### src/rtl/cc_fill_deserializer_if.sv
// Bundle of the refill deserializer's external signals: miss-descriptor push
// side, snooped AXI R channel, line-write output and status.
//   master : environment side (miss handler, memory R channel, cache array)
//   slave  : the deserializer itself
interface cc_fill_deserializer_if #(
  parameter int ADDR_W = 26
);
  logic                miss_wren_i;
  logic [ADDR_W+2:0]   miss_wdata_i;
  logic                miss_fifo_afull_o;
  logic                miss_fifo_empty_o;
  logic [63:0]         mem_rdata_i;
  logic                mem_rlast_i;
  logic                mem_rvalid_i;
  logic                mem_rready_i;
  logic                fill_wren_o;
  logic [ADDR_W-1:0]   fill_addr_o;
  logic [511:0]        fill_wdata_o;
  logic                busy_o;
  logic                err_o;

  modport master (
    output miss_wren_i, miss_wdata_i,
    output mem_rdata_i, mem_rlast_i, mem_rvalid_i, mem_rready_i,
    input  miss_fifo_afull_o, miss_fifo_empty_o,
    input  fill_wren_o, fill_addr_o, fill_wdata_o,
    input  busy_o, err_o
  );

  modport slave (
    input  miss_wren_i, miss_wdata_i,
    input  mem_rdata_i, mem_rlast_i, mem_rvalid_i, mem_rready_i,
    output miss_fifo_afull_o, miss_fifo_empty_o,
    output fill_wren_o, fill_addr_o, fill_wdata_o,
    output busy_o, err_o
  );
endinterface

### src/rtl/cc_fill_deserializer.sv
// Cache-miss refill deserializer. Snoops the memory R channel, reassembles an
// 8-beat critical-word-first wrap burst into a 512-bit line in natural word
// order and issues one single-cycle line write to the cache array.
// Ports:
//   clk  : clock, rising edge
//   rst  : asynchronous active-high reset
//   bus  : cc_fill_deserializer_if.slave
//          miss_wren_i/miss_wdata_i   push {line_addr, word_offset}
//          miss_fifo_afull_o/empty_o  descriptor FIFO status
//          mem_r*_i                   snooped R channel (never back-pressured)
//          fill_wren_o/addr_o/wdata_o line write (1-cycle strobe, held data)
//          busy_o                     collecting a burst
//          err_o                      sticky protocol error
//
// state   | meaning
// IDLE    | waiting for the first (critical) beat of a burst
// COLLECT | beats 1..7 of the current burst being assembled
module cc_fill_deserializer #(
  parameter int ADDR_W          = 26,
  parameter int MISS_FIFO_DEPTH = 4,
  parameter int AFULL_LEVEL     = 2
) (
  input  logic                   clk,
  input  logic                   rst,
  cc_fill_deserializer_if.slave  bus
);

  localparam int PTR_W = $clog2(MISS_FIFO_DEPTH);
  localparam int CNT_W = PTR_W + 1;

  typedef enum logic {IDLE, COLLECT} state_t;

  // Miss-descriptor FIFO
  logic [ADDR_W+2:0] fifo_mem [MISS_FIFO_DEPTH];
  logic [PTR_W-1:0]  wr_ptr, rd_ptr;
  logic [CNT_W-1:0]  fifo_cnt;
  logic              fifo_empty, fifo_full;
  logic              push_ok, push_drop, pop;
  logic [ADDR_W-1:0] head_addr;
  logic [2:0]        head_off;

  // Assembly and control
  state_t            state_q, state_d;
  logic [2:0]        cnt_q, cnt_d;
  logic [ADDR_W-1:0] addr_q, addr_d;
  logic [2:0]        off_q, off_d;
  logic [7:0][63:0]  asm_q, asm_d;
  logic [2:0]        wr_idx;
  logic              beat, complete, proto_err;

  // Output register, independent of the assembly buffer
  logic              fill_wren_q;
  logic [ADDR_W-1:0] fill_addr_q;
  logic [7:0][63:0]  fill_data_q;
  logic              err_q;

  assign fifo_empty = (fifo_cnt == '0);
  assign fifo_full  = (fifo_cnt == CNT_W'(MISS_FIFO_DEPTH));
  // A push into a full FIFO is dropped even if a pop happens that cycle.
  assign push_ok    = bus.miss_wren_i & ~fifo_full;
  assign push_drop  = bus.miss_wren_i & fifo_full;
  assign head_addr  = fifo_mem[rd_ptr][ADDR_W+2:3];
  assign head_off   = fifo_mem[rd_ptr][2:0];

  always_ff @(posedge clk or posedge rst) begin
    if (rst) begin
      wr_ptr   <= '0;
      rd_ptr   <= '0;
      fifo_cnt <= '0;
    end else begin
      if (push_ok) wr_ptr <= wr_ptr + 1'b1;
      if (pop)     rd_ptr <= rd_ptr + 1'b1;
      case ({push_ok, pop})
        2'b10:   fifo_cnt <= fifo_cnt + 1'b1;
        2'b01:   fifo_cnt <= fifo_cnt - 1'b1;
        default: fifo_cnt <= fifo_cnt;
      endcase
    end
  end

  always_ff @(posedge clk) begin
    if (push_ok) fifo_mem[wr_ptr] <= bus.miss_wdata_i;
  end

  assign beat = bus.mem_rvalid_i & bus.mem_rready_i;

  always_comb begin
    state_d   = state_q;
    cnt_d     = cnt_q;
    addr_d    = addr_q;
    off_d     = off_q;
    asm_d     = asm_q;
    pop       = 1'b0;
    complete  = 1'b0;
    proto_err = 1'b0;
    wr_idx    = off_q + cnt_q;   // 3-bit wrap gives the critical-word-first order
    case (state_q)
      IDLE: begin
        if (beat) begin
          if (!fifo_empty) begin
            pop           = 1'b1;
            addr_d        = head_addr;
            off_d         = head_off;
            asm_d[head_off] = bus.mem_rdata_i;
            if (bus.mem_rlast_i) begin
              proto_err = 1'b1;
            end else begin
              state_d = COLLECT;
              cnt_d   = 3'd1;
            end
          end else begin
            proto_err = 1'b1;
          end
        end
      end
      COLLECT: begin
        if (beat) begin
          asm_d[wr_idx] = bus.mem_rdata_i;
          if (cnt_q == 3'd7) begin
            // Eight beats always close the line; a missing rlast is flagged
            // but the data is still written.
            complete = 1'b1;
            state_d  = IDLE;
            cnt_d    = 3'd0;
            if (!bus.mem_rlast_i) proto_err = 1'b1;
          end else if (bus.mem_rlast_i) begin
            proto_err = 1'b1;
            state_d   = IDLE;
            cnt_d     = 3'd0;
          end else begin
            cnt_d = cnt_q + 3'd1;
          end
        end
      end
      default: state_d = IDLE;
    endcase
  end

  always_ff @(posedge clk or posedge rst) begin
    if (rst) begin
      state_q     <= IDLE;
      cnt_q       <= 3'd0;
      addr_q      <= '0;
      off_q       <= 3'd0;
      asm_q       <= '0;
      fill_wren_q <= 1'b0;
      fill_addr_q <= '0;
      fill_data_q <= '0;
      err_q       <= 1'b0;
    end else begin
      state_q     <= state_d;
      cnt_q       <= cnt_d;
      addr_q      <= addr_d;
      off_q       <= off_d;
      asm_q       <= asm_d;
      fill_wren_q <= complete;
      if (complete) begin
        fill_addr_q <= addr_q;
        fill_data_q <= asm_d;   // includes the completing beat
      end
      err_q <= err_q | proto_err | push_drop;
    end
  end

  assign bus.miss_fifo_empty_o = fifo_empty;
  assign bus.miss_fifo_afull_o = (fifo_cnt >= CNT_W'(AFULL_LEVEL));
  assign bus.fill_wren_o       = fill_wren_q;
  assign bus.fill_addr_o       = fill_addr_q;
  assign bus.fill_wdata_o      = fill_data_q;
  assign bus.busy_o            = (state_q == COLLECT);
  assign bus.err_o             = err_q;

endmodule

### src/flat_wrapper.sv
// flat-port wrapper written by rule: the top's interface ports become plain ports
module cc_fill_deserializer_flat 
#(
  parameter int ADDR_W          = 26,
  parameter int MISS_FIFO_DEPTH = 4,
  parameter int AFULL_LEVEL     = 2
)
  (clk, rst, bus_miss_wren_i, bus_miss_wdata_i, bus_mem_rdata_i, bus_mem_rlast_i, bus_mem_rvalid_i, bus_mem_rready_i, bus_miss_fifo_afull_o, bus_miss_fifo_empty_o, bus_fill_wren_o, bus_fill_addr_o, bus_fill_wdata_o, bus_busy_o, bus_err_o);
  cc_fill_deserializer_if #(.ADDR_W(ADDR_W)) bus_i ();
  input  logic clk;
  input  logic rst;
  input wire logic [$bits(bus_i.miss_wren_i)-1:0] bus_miss_wren_i;
  input wire logic [$bits(bus_i.miss_wdata_i)-1:0] bus_miss_wdata_i;
  input wire logic [$bits(bus_i.mem_rdata_i)-1:0] bus_mem_rdata_i;
  input wire logic [$bits(bus_i.mem_rlast_i)-1:0] bus_mem_rlast_i;
  input wire logic [$bits(bus_i.mem_rvalid_i)-1:0] bus_mem_rvalid_i;
  input wire logic [$bits(bus_i.mem_rready_i)-1:0] bus_mem_rready_i;
  output wire logic [$bits(bus_i.miss_fifo_afull_o)-1:0] bus_miss_fifo_afull_o;
  output wire logic [$bits(bus_i.miss_fifo_empty_o)-1:0] bus_miss_fifo_empty_o;
  output wire logic [$bits(bus_i.fill_wren_o)-1:0] bus_fill_wren_o;
  output wire logic [$bits(bus_i.fill_addr_o)-1:0] bus_fill_addr_o;
  output wire logic [$bits(bus_i.fill_wdata_o)-1:0] bus_fill_wdata_o;
  output wire logic [$bits(bus_i.busy_o)-1:0] bus_busy_o;
  output wire logic [$bits(bus_i.err_o)-1:0] bus_err_o;
  assign bus_i.miss_wren_i = bus_miss_wren_i;
  assign bus_i.miss_wdata_i = bus_miss_wdata_i;
  assign bus_i.mem_rdata_i = bus_mem_rdata_i;
  assign bus_i.mem_rlast_i = bus_mem_rlast_i;
  assign bus_i.mem_rvalid_i = bus_mem_rvalid_i;
  assign bus_i.mem_rready_i = bus_mem_rready_i;
  assign bus_miss_fifo_afull_o = bus_i.miss_fifo_afull_o;
  assign bus_miss_fifo_empty_o = bus_i.miss_fifo_empty_o;
  assign bus_fill_wren_o = bus_i.fill_wren_o;
  assign bus_fill_addr_o = bus_i.fill_addr_o;
  assign bus_fill_wdata_o = bus_i.fill_wdata_o;
  assign bus_busy_o = bus_i.busy_o;
  assign bus_err_o = bus_i.err_o;
  cc_fill_deserializer #(.ADDR_W(ADDR_W), .MISS_FIFO_DEPTH(MISS_FIFO_DEPTH), .AFULL_LEVEL(AFULL_LEVEL)) u_core (.clk(clk), .rst(rst), .bus(bus_i));
endmodule
### config.mk
export PLATFORM = ihp-sg13g2
export DESIGN_NAME = cc_fill_deserializer_flat
export DESIGN_NICKNAME = d
export VERILOG_FILES = /design/src/rtl/cc_fill_deserializer_if.sv /design/src/rtl/cc_fill_deserializer.sv /design/src/flat_wrapper.sv
export SDC_FILE = /design/constraint.sdc
export NUM_CORES = 2
export LEC_CHECK = 0
export BUFFER_PORTS_ARGS = -buffer_cell sg13g2_buf_2
export CAP_MARGIN = 30
export CORE_MARGIN = 25
export CORE_UTILIZATION = 35
export DETAILED_ROUTE_END_ITERATION = 16
export SLEW_MARGIN = 20
export SYNTH_ARGS = -nofsm -noshare
export SYNTH_HDL_FRONTEND = slang
export SYNTH_SLANG_ARGS = --single-unit
### constraint.sdc
create_clock -name clk -period 20.5 [get_ports clk]
set_input_delay 1.025 -clock clk [delete_from_list [all_inputs] [get_ports clk]]
set_output_delay 1.025 -clock clk [all_outputs]
set_load 0.02 [all_outputs]
==> flow_summary_export.csv <==
group,metric,value,unit
run_status,outcome,"finished with violations",
run_status,violations,"fanout limit",
sta,drv_fanout,1,
placed_design,place_congestion,0.600,
clock_network,cts_tree,"built",
grt,grt_pass1_wl,260,mm
critical_path,cp.buffers_inverters,7,
run,maxCapViolCount,0,
sta,maxSlewViolCount,0,
hold_path,hold_class,"flop to flop",
clock_network,htreeDepth,5,
grt,gr-total-overflow,0,
grt,first_global_vias,29047,
power,p_comb_share,13.8,%
critical_path,crit_path_top_delay_cell,"o21ai_1",
synthesis,synth.distinct_cells,35,
critical_path,rrSetupSlack,17.05,ns
sta,rsz0062_at_grt,"false",
route,via_per_inst,6.50,
critical_path,critPathTopFamily,"buffers and inverters",
synthesis,yosys.area_share.simple,0.619,%
sta,setup_violations,0,
sta,clock-skew-final,0.0214,ns
die,tap-cell-count,0,
sta,fmax,280,MHz
critical_path,cpMostUsedCell,"buf_1",
clock_network,cts_root_buf,"buf_16",
synthesis,syn_avg_cell_area,31.4,um^2
sta,finalCriticalPeriod,3.57,ns
route,drc,0,
synthesis,seq_area_frac_synth,68.0,%
sta,max_slew.worst_pin.slew,0.890,ns
route,first_iter_violations,1022,
final_layout,final_util,41.4,%
clock_network,cts_resized,0,
synthesis,syn_inst,2776,
power,totalPowerFinal,7.57,mW
die,coreArea,0.247,mm^2
die,initial_core_util,35.3,%
clock_network,cts_setup_buffers,0,
power,p_per_area,74.0,mW/mm^2
synthesis,synth_comb_area_leader,"multiplexers",
final_layout,synthToLayoutAreaGrowth,17.4,%
final_layout,fin_nets,3983,
sta,fin_tns_setup,0,ns
die,die-area,0.301,mm^2
power,p_clk_share,29.4,%
synthesis,ys_ff_latch,1208,
critical_path,cp_slowest_stage_delay,0.56,ns
sta,fin_hold_ws,0.313,ns
sta,finalCritPeriodShare,17.4,%
critical_path,crit_required,20.81,ns
clock_network,clock_path_buffers,4,
route,first_pass_iters,4,
die,die_w,549,um
synthesis,synth_area,0.0871,mm^2
power,p_leak,9910,nW
critical_path,worstPathCellList,"buf_2 > nand3_1 > nor2_1 > inv_1 > o21ai_1 > buf_1 > buf_1 > buf_1 > buf_1 > buf_1 > mux2_1 > mux2_1",
power,internal-power,6.19,mW
grt,grt_usage,7.69,%
clock_network,cts_buffers,201,
route,vias,25310,
clock_network,postCtsHoldBufs,0,
placed_design,port_buffers,641,
clock_network,insertion_delay,0.43,ns
power,p_switching,1.36,mW
die,pin_count,642,
synthesis,ys_top_cells_by_area,"dfrbpq_1, mux2_1, buf_8",
grt,antenna_found_initial,0,
placed_design,dp_hpwl,141,mm
clock_network,cts_sinks,1208,
critical_path,worstSetupPathType,"primary input to flop",
critical_path,cp_max_fo,7,
critical_path,worstPathArrival,3.88,ns
critical_path,worst_setup_path_start_kind,"primary input",
die,rows,131,
power,ir_worst_vdd,1.70,mV
synthesis,synth.mux.area_fraction,26.4,%
grt,grt_max_degree,17,
power,p_seq_share,56.8,%
synthesis,yosys.area.top_type,"dfrbpq_1",
critical_path,setup.worst_path.end_class,"flop",
sta,hold_viol,0,
synthesis,synth-compound-area-share,0.377,%
power,p_sw_share,18.0,%
route,wirelength,183,mm
route,wire_per_inst,47.0,um
clock_network,clk_pin_slew,0.02,ns
final_layout,drive_gt1_share,23.7,%
route,drtAntennaViolNets,0,
sta,relSlewSlack,64.5,%
die,die_h,549,um
synthesis,synth_xor_area_share,0.200,%
synthesis,synth_ff_type,"dfrbpq_1",
synthesis,ys_warn_count,1,
synthesis,synth_top_area_share,68.0,%
synth_stat cells, drive strengths merged (5+ instances only):
cell type    number
a21o              5
a21oi             8
a22oi             6
and2              6
buf             225
dfrbpq         1208
dlygate4sd2       5
inv               7
mux2           1198
mux4             29
nand2            14
nor2             12
o21ai            14
xnor2             9
path summary, 6_finish.rpt:
check | to | depth (start not counted) | startpoint
min in group asynchronous | u_core.addr_q[6] | 2 | rst
min reg2reg | u_core.bus.fill_wdata_o[131] | 1 | u_core.bus.fill_wdata_o[131]
max reg2reg | u_core.bus.fill_wdata_o[354] | 11 | u_core.rd_ptr[0]
min | u_core.bus.fill_wdata_o[131] | 1 | u_core.bus.fill_wdata_o[131]
max in group asynchronous | u_core.asm_q[105] | 12 | rst
max | u_core.bus.fill_wdata_o[227] | 12 | bus_mem_rready_i
logic make-up (layout without fill, tap and decap cells):
| family | count (synthesis) | in the layout |
|---|---|---|
| and+or+nand+nor | 58 | 58 |
| buffers and inverters | 237 | 1239 |
| other | 1 | 117 |
| DFF | 1208 | 1208 |
| muxes | 1227 | 1227 |
| AOI/OAI and AO/OA | 33 | 33 |
| xor gates and xnor gates | 12 | 12 |
sequential cells by signal, summed over array words and instances, names as in the netlist:
signal and flops:
u_core.addr_q 26, u_core.asm_q 512, u_core.bus.busy_o 1, u_core.bus.err_o 1, u_core.bus.fill_addr_o 26, u_core.bus.fill_wdata_o 512
u_core.bus.fill_wren_o 1, u_core.cnt_q 3, u_core.fifo_cnt 3, u_core.fifo_mem 116, u_core.off_q 3, u_core.rd_ptr 2
u_core.wr_ptr 2
final cells by class:
cell class | count | area (um^2)
clock buffers | 210 | 9530
fillers | 13702 | 145000
inverters | 7 | 39.9
tie cells | 116 | 842
multi-input cells | 1330 | 24000
diodes | 1 | 5.44
flip-flops and latches | 1208 | 59200
repair buffers | 1020 | 8570
clock inverters | 2 | 10.9
routing by layer:
metal   share of wire (%)  track usage, %  vias up  wire length [um]
Metal1                  -               -    12946                 -
Metal2                 48            16.4    12239             88100
Metal3                 52            14.4      125             94300
Metal4               0.35         0.00951        0               638
Metal5                  0               0        -                 0
cell usage in the layout (no fill, tap or decap), drive strengths merged, types with 3 or more instances in the layout:
master and count:
buf 1230, dfrbpq 1208, mux2 1198, tiehi 116
mux4 29, nand2 14, o21ai 14, nor2 12
xnor2 9, inv 9, a21oi 8, and2 6
a22oi 6, a21o 5, nand3 4, nor4 4
nor3 4, nand3b 3, xor2 3
power by group through the flow:
stage          clock, mW  sequential (mW)  combinational [mW]
2_1_floorplan          0             4.49               0.811
3_3_place_gp           0             4.31                1.04
3_5_place_dp           0             4.32                1.05
4_1_cts             2.23             4.30                1.06
5_1_grt             2.32             4.33                1.14
6_report            2.22             4.29                1.05
per-stage QoR:
| stage | setup WS, ns | cell area (um^2) | instances |
|---|---|---|---|
| 4_1_cts | 16.97 | 102000 | 3893 |
| 5_1_grt | 16.73 | 102000 | 3893 |
| 6_report | 16.93 | 102000 | 3894 |
| 3_5_place_dp | 16.39 | 92600 | 3681 |
| 3_3_place_gp | 16.48 | 92600 | 3681 |
| 2_1_floorplan | 0.990 | 87900 | 2891 |
Note: power is estimated with default switching activity, not from simulation.
